[src/rtl/mem_req_arbiter.sv]
// Memory-side request arbiter for the dcache/icache request protocol.
// Picks one request per cycle for main memory, returns the accept to the
// winner, records which cache owns each outstanding load tag and routes
// tagged response blocks back to the owning cache one cycle later.
module mem_req_arbiter #(
  parameter int TAG_BITS     = 4,
  parameter int ADDR_BITS    = 32,
  parameter int BLOCK_BITS   = 64,
  parameter int STARVE_LIMIT = 4
) (
  input  logic                  clock,
  input  logic                  reset,
  input  logic                  d_req_valid,
  input  logic [1:0]            d_req_cmd,
  input  logic [ADDR_BITS-1:0]  d_req_addr,
  input  logic [BLOCK_BITS-1:0] d_req_data,
  output logic                  d_req_accepted,
  input  logic                  i_req_valid,
  input  logic [1:0]            i_req_cmd,
  input  logic [ADDR_BITS-1:0]  i_req_addr,
  output logic                  i_req_accepted,
  output logic [1:0]            mem_cmd,
  output logic [ADDR_BITS-1:0]  mem_addr,
  output logic [BLOCK_BITS-1:0] mem_data,
  input  logic [TAG_BITS-1:0]   mem_req_tag,
  input  logic [BLOCK_BITS-1:0] mem_resp_data,
  input  logic [TAG_BITS-1:0]   mem_resp_tag,
  output logic                  d_resp_valid,
  output logic                  i_resp_valid,
  output logic [BLOCK_BITS-1:0] resp_data,
  output logic [TAG_BITS-1:0]   resp_tag,
  output logic                  protocol_error
);
  localparam int ENTRIES = 1 << TAG_BITS;
  localparam int CNT_W   = $clog2(STARVE_LIMIT + 1);

  localparam logic [1:0] CMD_NONE  = 2'd0;
  localparam logic [1:0] CMD_LOAD  = 2'd1;
  localparam logic [1:0] CMD_STORE = 2'd2;

  typedef enum logic [1:0] {WIN_NONE, WIN_D, WIN_I} win_e;

  win_e                 win;
  logic                 d_req, i_req, starved, tag_ok;
  logic                 accept, alloc, resp_hit, resp_own, dbl_alloc;
  logic [CNT_W-1:0]     starve_cnt;
  logic [ENTRIES-1:0]   tbl_vld;   // entry holds an outstanding load
  logic [ENTRIES-1:0]   tbl_own;   // 0 = dcache, 1 = icache

  // Only load/store from the dcache and load from the icache count as requests.
  assign d_req   = d_req_valid && (d_req_cmd == CMD_LOAD || d_req_cmd == CMD_STORE);
  assign i_req   = i_req_valid && (i_req_cmd == CMD_LOAD);
  assign starved = (starve_cnt >= CNT_W'(STARVE_LIMIT));
  assign tag_ok  = (mem_req_tag != '0);

  // Winner select and memory command mux; nothing issues while in reset.
  always_comb begin
    win      = WIN_NONE;
    mem_cmd  = CMD_NONE;
    mem_addr = '0;
    mem_data = '0;
    if (i_req && (starved || !d_req))
      win = WIN_I;
    else if (d_req)
      win = WIN_D;
    if (win == WIN_D) begin
      mem_cmd  = d_req_cmd;
      mem_addr = d_req_addr;
      mem_data = d_req_data;
    end else if (win == WIN_I) begin
      mem_cmd  = CMD_LOAD;
      mem_addr = i_req_addr;
    end
    if (!reset)
      mem_cmd = CMD_NONE;
  end

  assign d_req_accepted = reset && (win == WIN_D) && tag_ok;
  assign i_req_accepted = reset && (win == WIN_I) && tag_ok;
  assign accept         = d_req_accepted || i_req_accepted;
  assign alloc          = accept && (mem_cmd == CMD_LOAD);

  // Lookup uses pre-edge table; a same-tag free masks the double-alloc error.
  assign resp_hit  = (mem_resp_tag != '0) && tbl_vld[mem_resp_tag];
  assign resp_own  = tbl_own[mem_resp_tag];
  assign dbl_alloc = alloc && tbl_vld[mem_req_tag] &&
                     !(resp_hit && (mem_resp_tag == mem_req_tag));

  // Owner table: free first, allocate last so a same-tag allocate wins.
  always_ff @(posedge clock or negedge reset) begin
    if (!reset) begin
      tbl_vld <= '0;
      tbl_own <= '0;
    end else begin
      if (resp_hit)
        tbl_vld[mem_resp_tag] <= 1'b0;
      if (alloc) begin
        tbl_vld[mem_req_tag] <= 1'b1;
        tbl_own[mem_req_tag] <= i_req_accepted;
      end
    end
  end

  // Registered response routing; data/tag hold between responses.
  always_ff @(posedge clock or negedge reset) begin
    if (!reset) begin
      d_resp_valid <= 1'b0;
      i_resp_valid <= 1'b0;
      resp_data    <= '0;
      resp_tag     <= '0;
    end else begin
      d_resp_valid <= resp_hit && !resp_own;
      i_resp_valid <= resp_hit && resp_own;
      if (resp_hit) begin
        resp_data <= mem_resp_data;
        resp_tag  <= mem_resp_tag;
      end
    end
  end

  // Sticky error on allocation into a live entry.
  always_ff @(posedge clock or negedge reset) begin
    if (!reset)
      protocol_error <= 1'b0;
    else if (dbl_alloc)
      protocol_error <= 1'b1;
  end

  // Counts consecutive icache wait cycles, saturating at the limit.
  always_ff @(posedge clock or negedge reset) begin
    if (!reset)
      starve_cnt <= '0;
    else if (!i_req_valid || i_req_accepted)
      starve_cnt <= '0;
    else if (!starved)
      starve_cnt <= starve_cnt + CNT_W'(1);
  end
endmodule

[config.mk]
export PLATFORM = ihp-sg13g2
export DESIGN_NAME = mem_req_arbiter
export DESIGN_NICKNAME = d
export VERILOG_FILES = /design/src/rtl/mem_req_arbiter.sv
export SDC_FILE = /design/constraint.sdc
export NUM_CORES = 1
export LEC_CHECK = 0
export BUFFER_PORTS_ARGS = -buffer_cell sg13g2_buf_4
export CAP_MARGIN = 0
export CORE_ASPECT_RATIO = 0.75
export CORE_UTILIZATION = 45
export CTS_BUF_LIST = sg13g2_buf_8 sg13g2_buf_16
export CTS_CLUSTER_DIAMETER = 40
export DETAILED_ROUTE_END_ITERATION = 7
export GPL_TIMING_DRIVEN = 0
export PLACE_DENSITY = 0.88
export SLEW_MARGIN = 5
export SYNTH_ARGS = -nofsm -noshare
export SYNTH_HDL_FRONTEND = slang
export SYNTH_SLANG_ARGS = --single-unit
[constraint.sdc]
create_clock -name clock -period 1.66 [get_ports clock]
set_input_delay 0.166 -clock clock [delete_from_list [all_inputs] [get_ports clock]]
set_output_delay 0.166 -clock clock [all_outputs]
set_load 0.02 [all_outputs]
==> results by group, run 1 <==
Status
  • Status: finished with violations
  • Failing checks: max-fanout violations

Floorplanning
  • I/O pin total: 379
  • Die Span Y: 162 um
  • Starting Density: 46.1%
  • Core Footprint: 21100 um^2
  • Die X: 205 um
  • Number of rows created at floorplan: 33
  • Die area: 33300 um^2
  • Tapcells: 0

Synth
  • Mean Syn Cell Area: 20.0 um^2
  • Post-synthesis sequential area ratio: 52.3%
  • Synth top area share: 52.3%
  • Post-Syn Instances: 487
  • Dominant cell type by area after synthesis: dfrbpq_1
  • Top post-synthesis cells by area: dfrbpq_1, mux2_1, and2_1, mux4_1, a22oi_1
  • Post-synthesis net count: 695
  • #FFs+latches synth: 104
  • Synth warn: 1
  • Mapped Area: 9740 um^2
  • Distinct cells, synth: 26

GRT
  • Antenna violations before repair: 0
  • Vias in the first global route: 5954
  • Total Routing Usage GR: 14.2%
  • First-pass GRT wire length: 50900 um
  • GRT overflow: 0
  • Pin count of the biggest net entering global routing: 17

Clocking
  • H-tree Lvls: 4
  • Clock transition at path regs: 30 ps
  • TritonCTS Buffers: 17
  • CTS Sinks: 104
  • Clock Latency Late Sink: 300 ps
  • Root Buffer: buf_8
  • CTS tree: done
  • Maximum clock path buffer count: 2
  • Post-CTS Hold Buffers: 0

Pwr
  • Leakage: 501 nW
  • Total power: 10.2 mW
  • Maximum VDD drop: 0.0129 V
  • PwrDens: 624 nW/um^2

Final layout
  • FF/Latch Area: 5100 um^2
  • Fillcell total: 762
  • Nets: 1131
  • ANT cells: 0
  • Post-Route Utilization: 77.1%
  • Most common cell after layout, fill and taps aside: buf_4
  • P&R area growth vs syn: 67.4%
  • Commonest non-fill, non-tap cells in the layout: buf_4, dfrbpq_1, mux2_1
  • Share of post-route cells with drive strength above 1: 45.4%
  • Design Area, Final: 16300 um^2
  • Area of the multi-input gates: 3930 um^2

Routing
  • First-pass DRT Iterations: 5
  • Vias per cell: 6.14
  • DRT iter0 DRCs: 314
  • Total Wirelength: 36500 um
  • Metal3 Wirelength: 15100 um
  • Length of routed wiring on Metal2: 19700 um
  • DR vias: 5703
  • Metal4 wire length: 1660 um
  • Per-cell routed wire length: 39.3 um
  • Post-route antenna net violation count: 0
  • Residual DRC: 0

Setup path
  • WP data required: 1830 ps
  • R2R depth: 7
  • CP arrival: 1720 ps
  • Crit end category: register
  • Crit path max fanout: 8
  • CP Class: reg -> reg
  • Startpoint types: register

Timing
  • Max-slew violations: 0
  • Worst slew margin: 88.7%
  • Worst-margin pin slew: 283 ps
  • RSZ-0062 raised after global routing: no
  • Hold Fails Final Rpt: 0
  • Setup Skew: 5.91 ps
  • Post-route minimum period: 1550 ps
  • Fin worst setup slack: 108 ps
  • Fmax: 644 MHz
  • Crit share post-route: 93.5%
  • Max-fanout violation count: 1
  • Endpoints failing setup: 0

Place
  • Dpl cell area: 15400 um^2
  • Gp weighted congestion: 0.602
  • HPWL Detailed: 30600 um
  • # port buffers: 371
  • DP Worst Slack: -401 ps

Min path
  • Hold Crit Class: in -> reg
  • Hold depth: 2

Flow run
  • Max-capacitance violation count: 0
==> repair_timing <==
action	4_1_cts	5_1_grt
gates resized for setup	6	11
setup buffers	0	0
endpoints found under the setup margin	30	36
cloned	0	0
==> cell families (layout without fill, tap and decap cells) <==
group,after synthesis,in the layout,synth area share (%)
AND/OR/NAND/NOR,143,143,13.1
XOR/XNOR,6,6,0.894
flip-flops,104,104,52.3
multiplexers,97,97,20.1
buffers and inverters,79,521,7.32
AO/OA/AOI/OAI,58,58,6.27
==> state kept, by name, indices dropped and copies added (netlist names) <==
name	count
i_resp_valid	1
tbl_vld	15
resp_data	64
d_resp_valid	1
tbl_own	15
starve_cnt	3
resp_tag	4
protocol_error	1
==> path summary, 6_finish.rpt <==
| path | startpoint | to | slack, ps |
|---|---|---|---|
| min in group asynchronous | reset | resp_data[45] | 100 |
| hold reg to reg | protocol_error | protocol_error | 300 |
| hold / removal | mem_resp_data[32] | resp_data[32] | 60 |
| setup reg to reg | tbl_vld[11] | resp_data[29] | 110 |
| setup / recovery | tbl_vld[11] | resp_data[29] | 110 |
| max in group asynchronous | reset | resp_data[43] | 720 |
==> cell type report <==
cell class / instances / share of cell area, %
clock inverters: 8 / 0.267
inverters: 42 / 1.40
multi-input cells: 304 / 24.1
flip-flops and latches: 104 / 31.3
clock buffers: 17 / 4.60
plain buffers: 37 / 2.99
repair buffers: 417 / 35.4
==> per-layer routing <==
metal | share of wire (%) | vias to the layer above | track usage (%)
Metal5 | 0 | - | 0
Metal4 | 4.5 | 0 | 0.217
Metal3 | 41 | 224 | 21.5
Metal2 | 54 | 2831 | 37.1
Metal1 | - | 2648 | -
==> through the flow <==
step | hold slack (ps) | TNS [ps] | std cells
after floorplan | 263 | 0 | 487
after global placement | 284 | -922 | 858
after detailed placement | 295 | -8480 | 901
after CTS | 43.3 | 0 | 925
after global routing | 33.9 | 0 | 929
final | 59.6 | 0 | 929
==> synth_stat cells <==
cell type / number
nand4_1: 6
nor4_1: 1
nand3b_1: 4
a221oi_1: 5
o21ai_1: 18
or2_1: 1
mux2_1: 87
a21oi_1: 3
buf_1: 15
buf_4: 3
buf_8: 11
nand2_1: 24
nand3_1: 11
buf_2: 8
mux4_1: 10
a22oi_1: 32
xor2_1: 1
nor2b_1: 10
nor3_1: 1
dfrbpq_1: 104
and2_1: 67
nor2_1: 9
inv_1: 42
and3_1: 2
nand2b_1: 7
xnor2_1: 5
==> worst max-delay path, cell delays in order, from the launching register on <==
cell      delay (ps)
dfrbpq_1         200
mux2_1           160
mux4_1           190
a221oi_1         180
buf_8            160
buf_8             80
buf_1            230
mux2_1           230
==> power by group <==
part / switching, mW / internal [mW]
logic: 1.36 / 1.70
clock network: 0.741 / 1.46
registers: 0.353 / 4.56
Note: power is estimated with default switching activity, not from simulation.
==> run 2: changes to the inputs <==
CORE_UTILIZATION = 48   (was 45)
PLACE_DENSITY = 0.92   (was 0.88)
TNS_END_PERCENT = 20   (was default)
clock period = 2 ns   (was 1.66 ns; I/O delays follow)
==> run 2 against run 1 <==
Effect of this change:
- the run still ends with max-fanout violations unresolved
- clock skew up 4.1 ps
- non-clock buffer count up 1
- largest cell class unchanged
- count of clock-buffer cells in the layout unchanged
==> results by group, run 2 (same netlist as run 1, synthesis figures left out) <==
Timing
  • Fin worst setup slack: 129 ps (+21.4 ps)
  • Crit share post-route: 93.5%
  • RSZ-0062 raised after global routing: no
  • Setup Skew: 9.98 ps (+4.06 ps)
  • Post-route minimum period: 1870 ps
  • Worst slew margin: 87.0% (-1.7 points)
  • Max-slew violations: 0 (unchanged)
  • Endpoints failing setup: 0 (unchanged)
  • Max-fanout violation count: 1 (unchanged)
  • Fmax: 534 MHz
  • Worst-margin pin slew: 325 ps (+42.3 ps)
  • Hold Fails Final Rpt: 0 (unchanged)
  • Hold_ws: 87.5 ps (+27.9 ps)

Pwr
  • Maximum VDD drop: 0.00436 V (-66%)
  • Leakage: 428 nW (-15%)
  • PwrDens: 523 nW/um^2 (-16%)

Final layout
  • Nets: 1132 (+0.088%)
  • Fillcell total: 643 (-16%)
  • Largest regs: resp_data (64), tbl_own (15), tbl_vld (15)
  • Fin cells: 930 (+0.11%)
  • Most common cell after layout, fill and taps aside: buf_4
  • Commonest non-fill, non-tap cells in the layout: buf_4, dfrbpq_1, mux2_1
  • Biggest register: resp_data
  • Share of post-route cells with drive strength above 1: 44.4% (-1.0 points)
  • Max reg flops: 64 (unchanged)
  • P&R area growth vs syn: 67.0%
  • ANT cells: 0 (unchanged)

Place
  • # port buffers: 371 (unchanged)
  • Gp weighted congestion: 0.622 (+3.2%)
  • HPWL Detailed: 30700 um (+0.56%)
  • DP Worst Slack: -87.1 ps (+314 ps)
  • Inst Count DP: 904 (+0.33%)

Routing
  • Residual DRC: 0 (unchanged)
  • Per-cell routed wire length: 41.7 um (+6.2%)
  • DRT iter0 DRCs: 419 (+33%)
  • Post-route antenna net violation count: 0 (unchanged)
  • DR vias: 5863 (+2.8%)
  • First-pass DRT Iterations: 7 (+2)
  • Vias per cell: 6.30 (+2.7%)
  • Total Wirelength: 38800 um (+6.3%)

Min path
  • Hold endpoint: resp_data[40]
  • Hold depth: 2 (unchanged)
  • Hold Crit Class: in -> reg
  • Hold Startpoint: mem_resp_data[40]

Setup path
  • Startpoint types: register
  • CP arrival: 1670 ps (-50 ps)
  • Crit end category: output pin
  • R2R depth: 7 (unchanged)
  • Max incr delay on CP: 210 ps (-20 ps)
  • Worst r2r dst: resp_data[29]
  • Reg-to-Reg Start: tbl_vld[8]
  • Family with the most delay on the worst path: buffers and inverters
  • Crit path max fanout: 8 (unchanged)
  • CP Class: reg -> out
  • CP max stage cell: dfrbpq_1
  • Worst path buffer plus inverter count: 7 (+4)
  • Critical-path cell list: a21oi_1 -> buf_2 -> buf_1 -> buf_2 -> buf_1 -> buf_2 -> buf_1 -> and2_1 -> buf_4
  • WP data required: 1800 ps (-30 ps)
  • Setup slack, reg-to-reg: 340 ps (+230 ps)

Clocking
  • Clock Latency Late Sink: 300 ps (about the same)
  • Clock transition at path regs: 30 ps (about the same)
  • Post-CTS Hold Buffers: 0 (unchanged)
  • Maximum clock path buffer count: 2 (unchanged)
  • TritonCTS Buffers: 17 (unchanged)
  • Total setup buffers inserted after CTS: 0 (unchanged)
  • CTS Sinks: 104 (unchanged)
  • CTS tree: done
  • Root Buffer: buf_8
  • H-tree Lvls: 4 (unchanged)

Floorplanning
  • Die X: 199 um (-2.6%)
  • Die area: 31600 um^2 (-5.1%)
  • Die Span Y: 158 um (-2.5%)
  • I/O pin total: 379 (unchanged)
  • Starting Density: 49.0% (+3.0 points)
  • Number of rows created at floorplan: 32 (-3.0%)
  • Core Footprint: 19900 um^2 (-6.1%)
  • Tapcells: 0 (unchanged)

GRT
  • Vias in the first global route: 6005 (+0.86%)
  • GRT overflow: 0 (unchanged)
  • Pin count of the biggest net entering global routing: 17 (unchanged)
  • Total Routing Usage GR: 16.1% (+1.8 points)
  • First-pass GRT wire length: 54300 um (+6.7%)
  • Antenna violations before repair: 0 (unchanged)

Status
  • Status: finished with violations
  • Failing checks: max-fanout violations

Flow run
  • Max-capacitance violation count: 0 (unchanged)
[run 2: changes by cell type in the layout (fill, tap and decap cells not counted)]
cell / change
buf_1: +9
buf_4: -3
buf_8: -1
buf_2: -4
dfrbpq_1: +1
dfrbpq_2: -1
[run 2: final cells by class]
cell class	instances	area [um^2]	area share, %
plain buffers	37	484	2.98
repair buffers	418	5730	35.2
clock inverters	8	43.5	0.268
inverters	42	229	1.41
clock buffers	17	749	4.61
flip-flops and latches	104	5090	31.3
multi-input cells	304	3930	24.2
[run 2: repair_timing]
item,in CTS,in global routing
pin swaps,0,0
endpoints found under the setup margin,1,1
gates resized for setup,2,1
hold endpoints to repair,0,0
[run 2: routing by layer]
metal   routed length, um  track usage, %
Metal2              20600            42.7
Metal3              16000            23.4
Metal4               2150           0.592
Metal5                  4               0
[run 2: report_power, final]
part / total (mW) / internal, mW / switching [mW]
clock: 1.85 / 1.21 / 0.642
sequential: 4.10 / 3.78 / 0.318
combinational: 2.56 / 1.40 / 1.15
total: 8.51 / 6.40 / 2.11
[run 2: how the worst max path moves through the flow]
| stage | cells past startpoint | to | start | slack, ps |
|---|---|---|---|---|
| 5_1_grt | 9 | mem_data[51] | starve_cnt[2] | 10 |
| 6_report | 9 | mem_data[50] | starve_cnt[2] | 130 |
| 4_1_cts | 10 | i_req_accepted | reset | 60 |
| 2_1_floorplan | 7 | resp_data[10] | mem_resp_tag[1] | 730 |
| 3_3_place_gp | 6 | i_req_accepted | reset | 90 |
| 3_5_place_dp | 10 | i_req_accepted | reset | -90 |
[run 2: through the flow]
stage	utilization (%)	total power, mW	area, um^2	TNS (ps)
after floorplan	-	5.08	9740	0
after global placement	76.2	6.44	15100	0
after detailed placement	77.8	6.57	15500	-87.1
after CTS	81.9	8.50	16300	0
after global routing	81.9	8.76	16300	0
final	81.9	8.51	16300	0
==> run 3: changes to the inputs <==
RECOVER_POWER = 50   (was default)
==> run 3 against run 2 <==
Effect of this change:
- the run still ends with max-fanout violations unresolved
- routed wire length shrank 0.22%
- utilization shrank 3.2 points
- non-clock buffer count is the same
- power shrank 5.6%
- count of clock-buffer cells in the layout is the same
- worst hold slack lost 1.1 ps
- sequential share of layout area grew 1.3 points
- worst setup slack gained 8.5 ps
- critical path depth is the same
- clock skew grew 1.5 ps
- largest cell class unchanged
==> results by group, run 3 (same netlist as run 1, synthesis figures left out) <==
Status
  • Status: finished with violations
  • Failing checks: max-fanout violations

Setup path
  • Critical-path cell list: a21oi_1 -> buf_2 -> buf_1 -> buf_2 -> buf_1 -> buf_2 -> buf_1 -> and2_1 -> buf_4
  • Startpoint types: register
  • Worst path buffer plus inverter count: 7 (unchanged)
  • CP Class: reg -> out
  • CP arrival: 1660 ps (about the same)
  • CP max stage cell: dfrbpq_1
  • Crit end category: output pin
  • Family with the most delay on the worst path: buffers and inverters
  • Crit path max fanout: 8 (unchanged)
  • WP data required: 1800 ps (about the same)
  • Max incr delay on CP: 210 ps (about the same)

Routing
  • Post-route antenna net violation count: 0 (unchanged)
  • DR vias: 5899 (+0.61%)
  • Vias per cell: 6.34 (+0.61%)
  • First-pass DRT Iterations: 6 (-1)
  • Total Wirelength: 38700 um (-0.22%)
  • DRT iter0 DRCs: 414 (-1.2%)
  • Residual DRC: 0 (unchanged)
  • Per-cell routed wire length: 41.6 um (-0.22%)

Timing
  • RSZ-0062 raised after global routing: no
  • Sum Neg Setup Slack: 0 ps (unchanged)
  • Setup Skew: 11.5 ps (+1.49 ps)
  • Endpoints failing setup: 0 (unchanged)
  • Hold Fails Final Rpt: 0 (unchanged)
  • Post-route minimum period: 1860 ps (-8.50 ps)
  • Crit share post-route: 93.1% (-0.42 points)
  • Fin worst setup slack: 138 ps (+8.50 ps)
  • Worst slew margin: 87.3% (+0.27 points)
  • Max-slew violations: 0 (unchanged)
  • Fmax: 537 MHz (+0.46%)
  • Hold_ws: 86.4 ps (-1.06 ps)
  • Worst-margin pin slew: 318 ps (-6.89 ps)
  • Max-fanout violation count: 1 (unchanged)

Final layout
  • Area of the multi-input gates: 3930 um^2 (unchanged)
  • Commonest non-fill, non-tap cells in the layout: buf_4, buf_1, dfrbpq_1
  • Share of post-route cells with drive strength above 1: 35.9% (-8.5 points)
  • Design Area, Final: 15600 um^2 (-3.9%)
  • Fin cells: 930 (unchanged)
  • FF/Latch Area: 5090 um^2 (unchanged)
  • Most common cell after layout, fill and taps aside: buf_4
  • P&R area growth vs syn: 60.5%
  • Max reg flops: 64 (unchanged)
  • Fillcell total: 722 (+12%)
  • Largest regs: resp_data (64), tbl_own (15), tbl_vld (15)
  • ANT cells: 0 (unchanged)
  • Post-Route Utilization: 78.7% (-3.2 points)
  • Nets: 1132 (unchanged)
  • Biggest register: resp_data

Place
  • Inst Count DP: 904 (unchanged)
  • HPWL Detailed: 30700 um (unchanged)
  • Gp weighted congestion: 0.622 (unchanged)
  • # port buffers: 371 (unchanged)
  • DP Worst Slack: -87.1 ps (unchanged)
  • Dpl cell area: 15500 um^2 (unchanged)

Clocking
  • Maximum clock path buffer count: 2 (unchanged)
  • Post-CTS Hold Buffers: 0 (unchanged)
  • CTS Sinks: 104 (unchanged)
  • CTS tree: done
  • H-tree Lvls: 4 (unchanged)
  • TritonCTS Buffers: 17 (unchanged)
  • Clock transition at path regs: 30 ps (about the same)
  • Root Buffer: buf_8
  • Clock Latency Late Sink: 300 ps (about the same)

Pwr
  • Total power: 8.03 mW (-5.6%)
  • Maximum VDD drop: 0.00729 V (+67%)
  • PwrDens: 514 nW/um^2 (-1.8%)
  • Leakage: 442 nW (+3.4%)

Floorplanning
  • Tapcells: 0 (unchanged)
  • Die area: 31600 um^2 (unchanged)
  • Die X: 199 um (unchanged)
  • Starting Density: 49.0% (unchanged)
  • Die Span Y: 158 um (unchanged)
  • Number of rows created at floorplan: 32 (unchanged)
  • Core Footprint: 19900 um^2 (unchanged)
  • I/O pin total: 379 (unchanged)

GRT
  • Vias in the first global route: 6005 (unchanged)
  • Antenna violations before repair: 0 (unchanged)
  • First-pass GRT wire length: 54300 um (unchanged)
  • GRT overflow: 0 (unchanged)
  • Pin count of the biggest net entering global routing: 17 (unchanged)
  • Total Routing Usage GR: 16.1% (unchanged)

Min path
  • Hold Crit Class: in -> reg

Flow run
  • Max-capacitance violation count: 0 (unchanged)
## run 3: cell types whose count changed in the layout (fill, tap and decap cells not counted)
| cell | previous run | this run |
|---|---|---|
| buf_1 | 59 | 138 |
| buf_2 | 11 | 10 |
| buf_4 | 374 | 303 |
| buf_8 | 12 | 5 |
## run 3: per-layer routing
layer	vias up	wire length (um)	GRT usage, %
Metal4	12	2030	0.592
Metal2	2933	20800	42.7
Metal5	-	100	0
Metal3	306	15800	23.4
Metal1	2648	-	-
## run 3: what timing repair did
item                                    in CTS  in global routing
setup buffers                                0                  0
pin swaps                                    0                  0
gates resized for setup                      2                  1
cloned                                       0                  0
endpoints found under the setup margin       1                  1
## run 3: cell type report
cell class / count / share of cell area, %
inverter: 42 / 1.46
buffer: 37 / 2.36
sequential: 104 / 32.6
multi-input combinational: 304 / 25.1
clock inverter: 8 / 0.279
timing repair buffer: 418 / 33.4
clock buffer: 17 / 4.79
## run 3: power breakdown
part	switching, mW	internal [mW]
Clock	0.639	1.21
Combinational	1.15	0.971
Sequential	0.277	3.78
## run 3: final timing paths
kind,slack [ps],startpoint,depth (start not counted),endpoint
max,140,starve_cnt[2],9,mem_data[50]
min,90,mem_resp_data[40],2,resp_data[40]
max reg2reg,180,tbl_vld[8],7,resp_data[0]
min reg2reg,310,resp_data[8],1,resp_data[8]
max in group asynchronous,640,reset,6,resp_data[7]
min in group asynchronous,270,reset,2,tbl_vld[7]
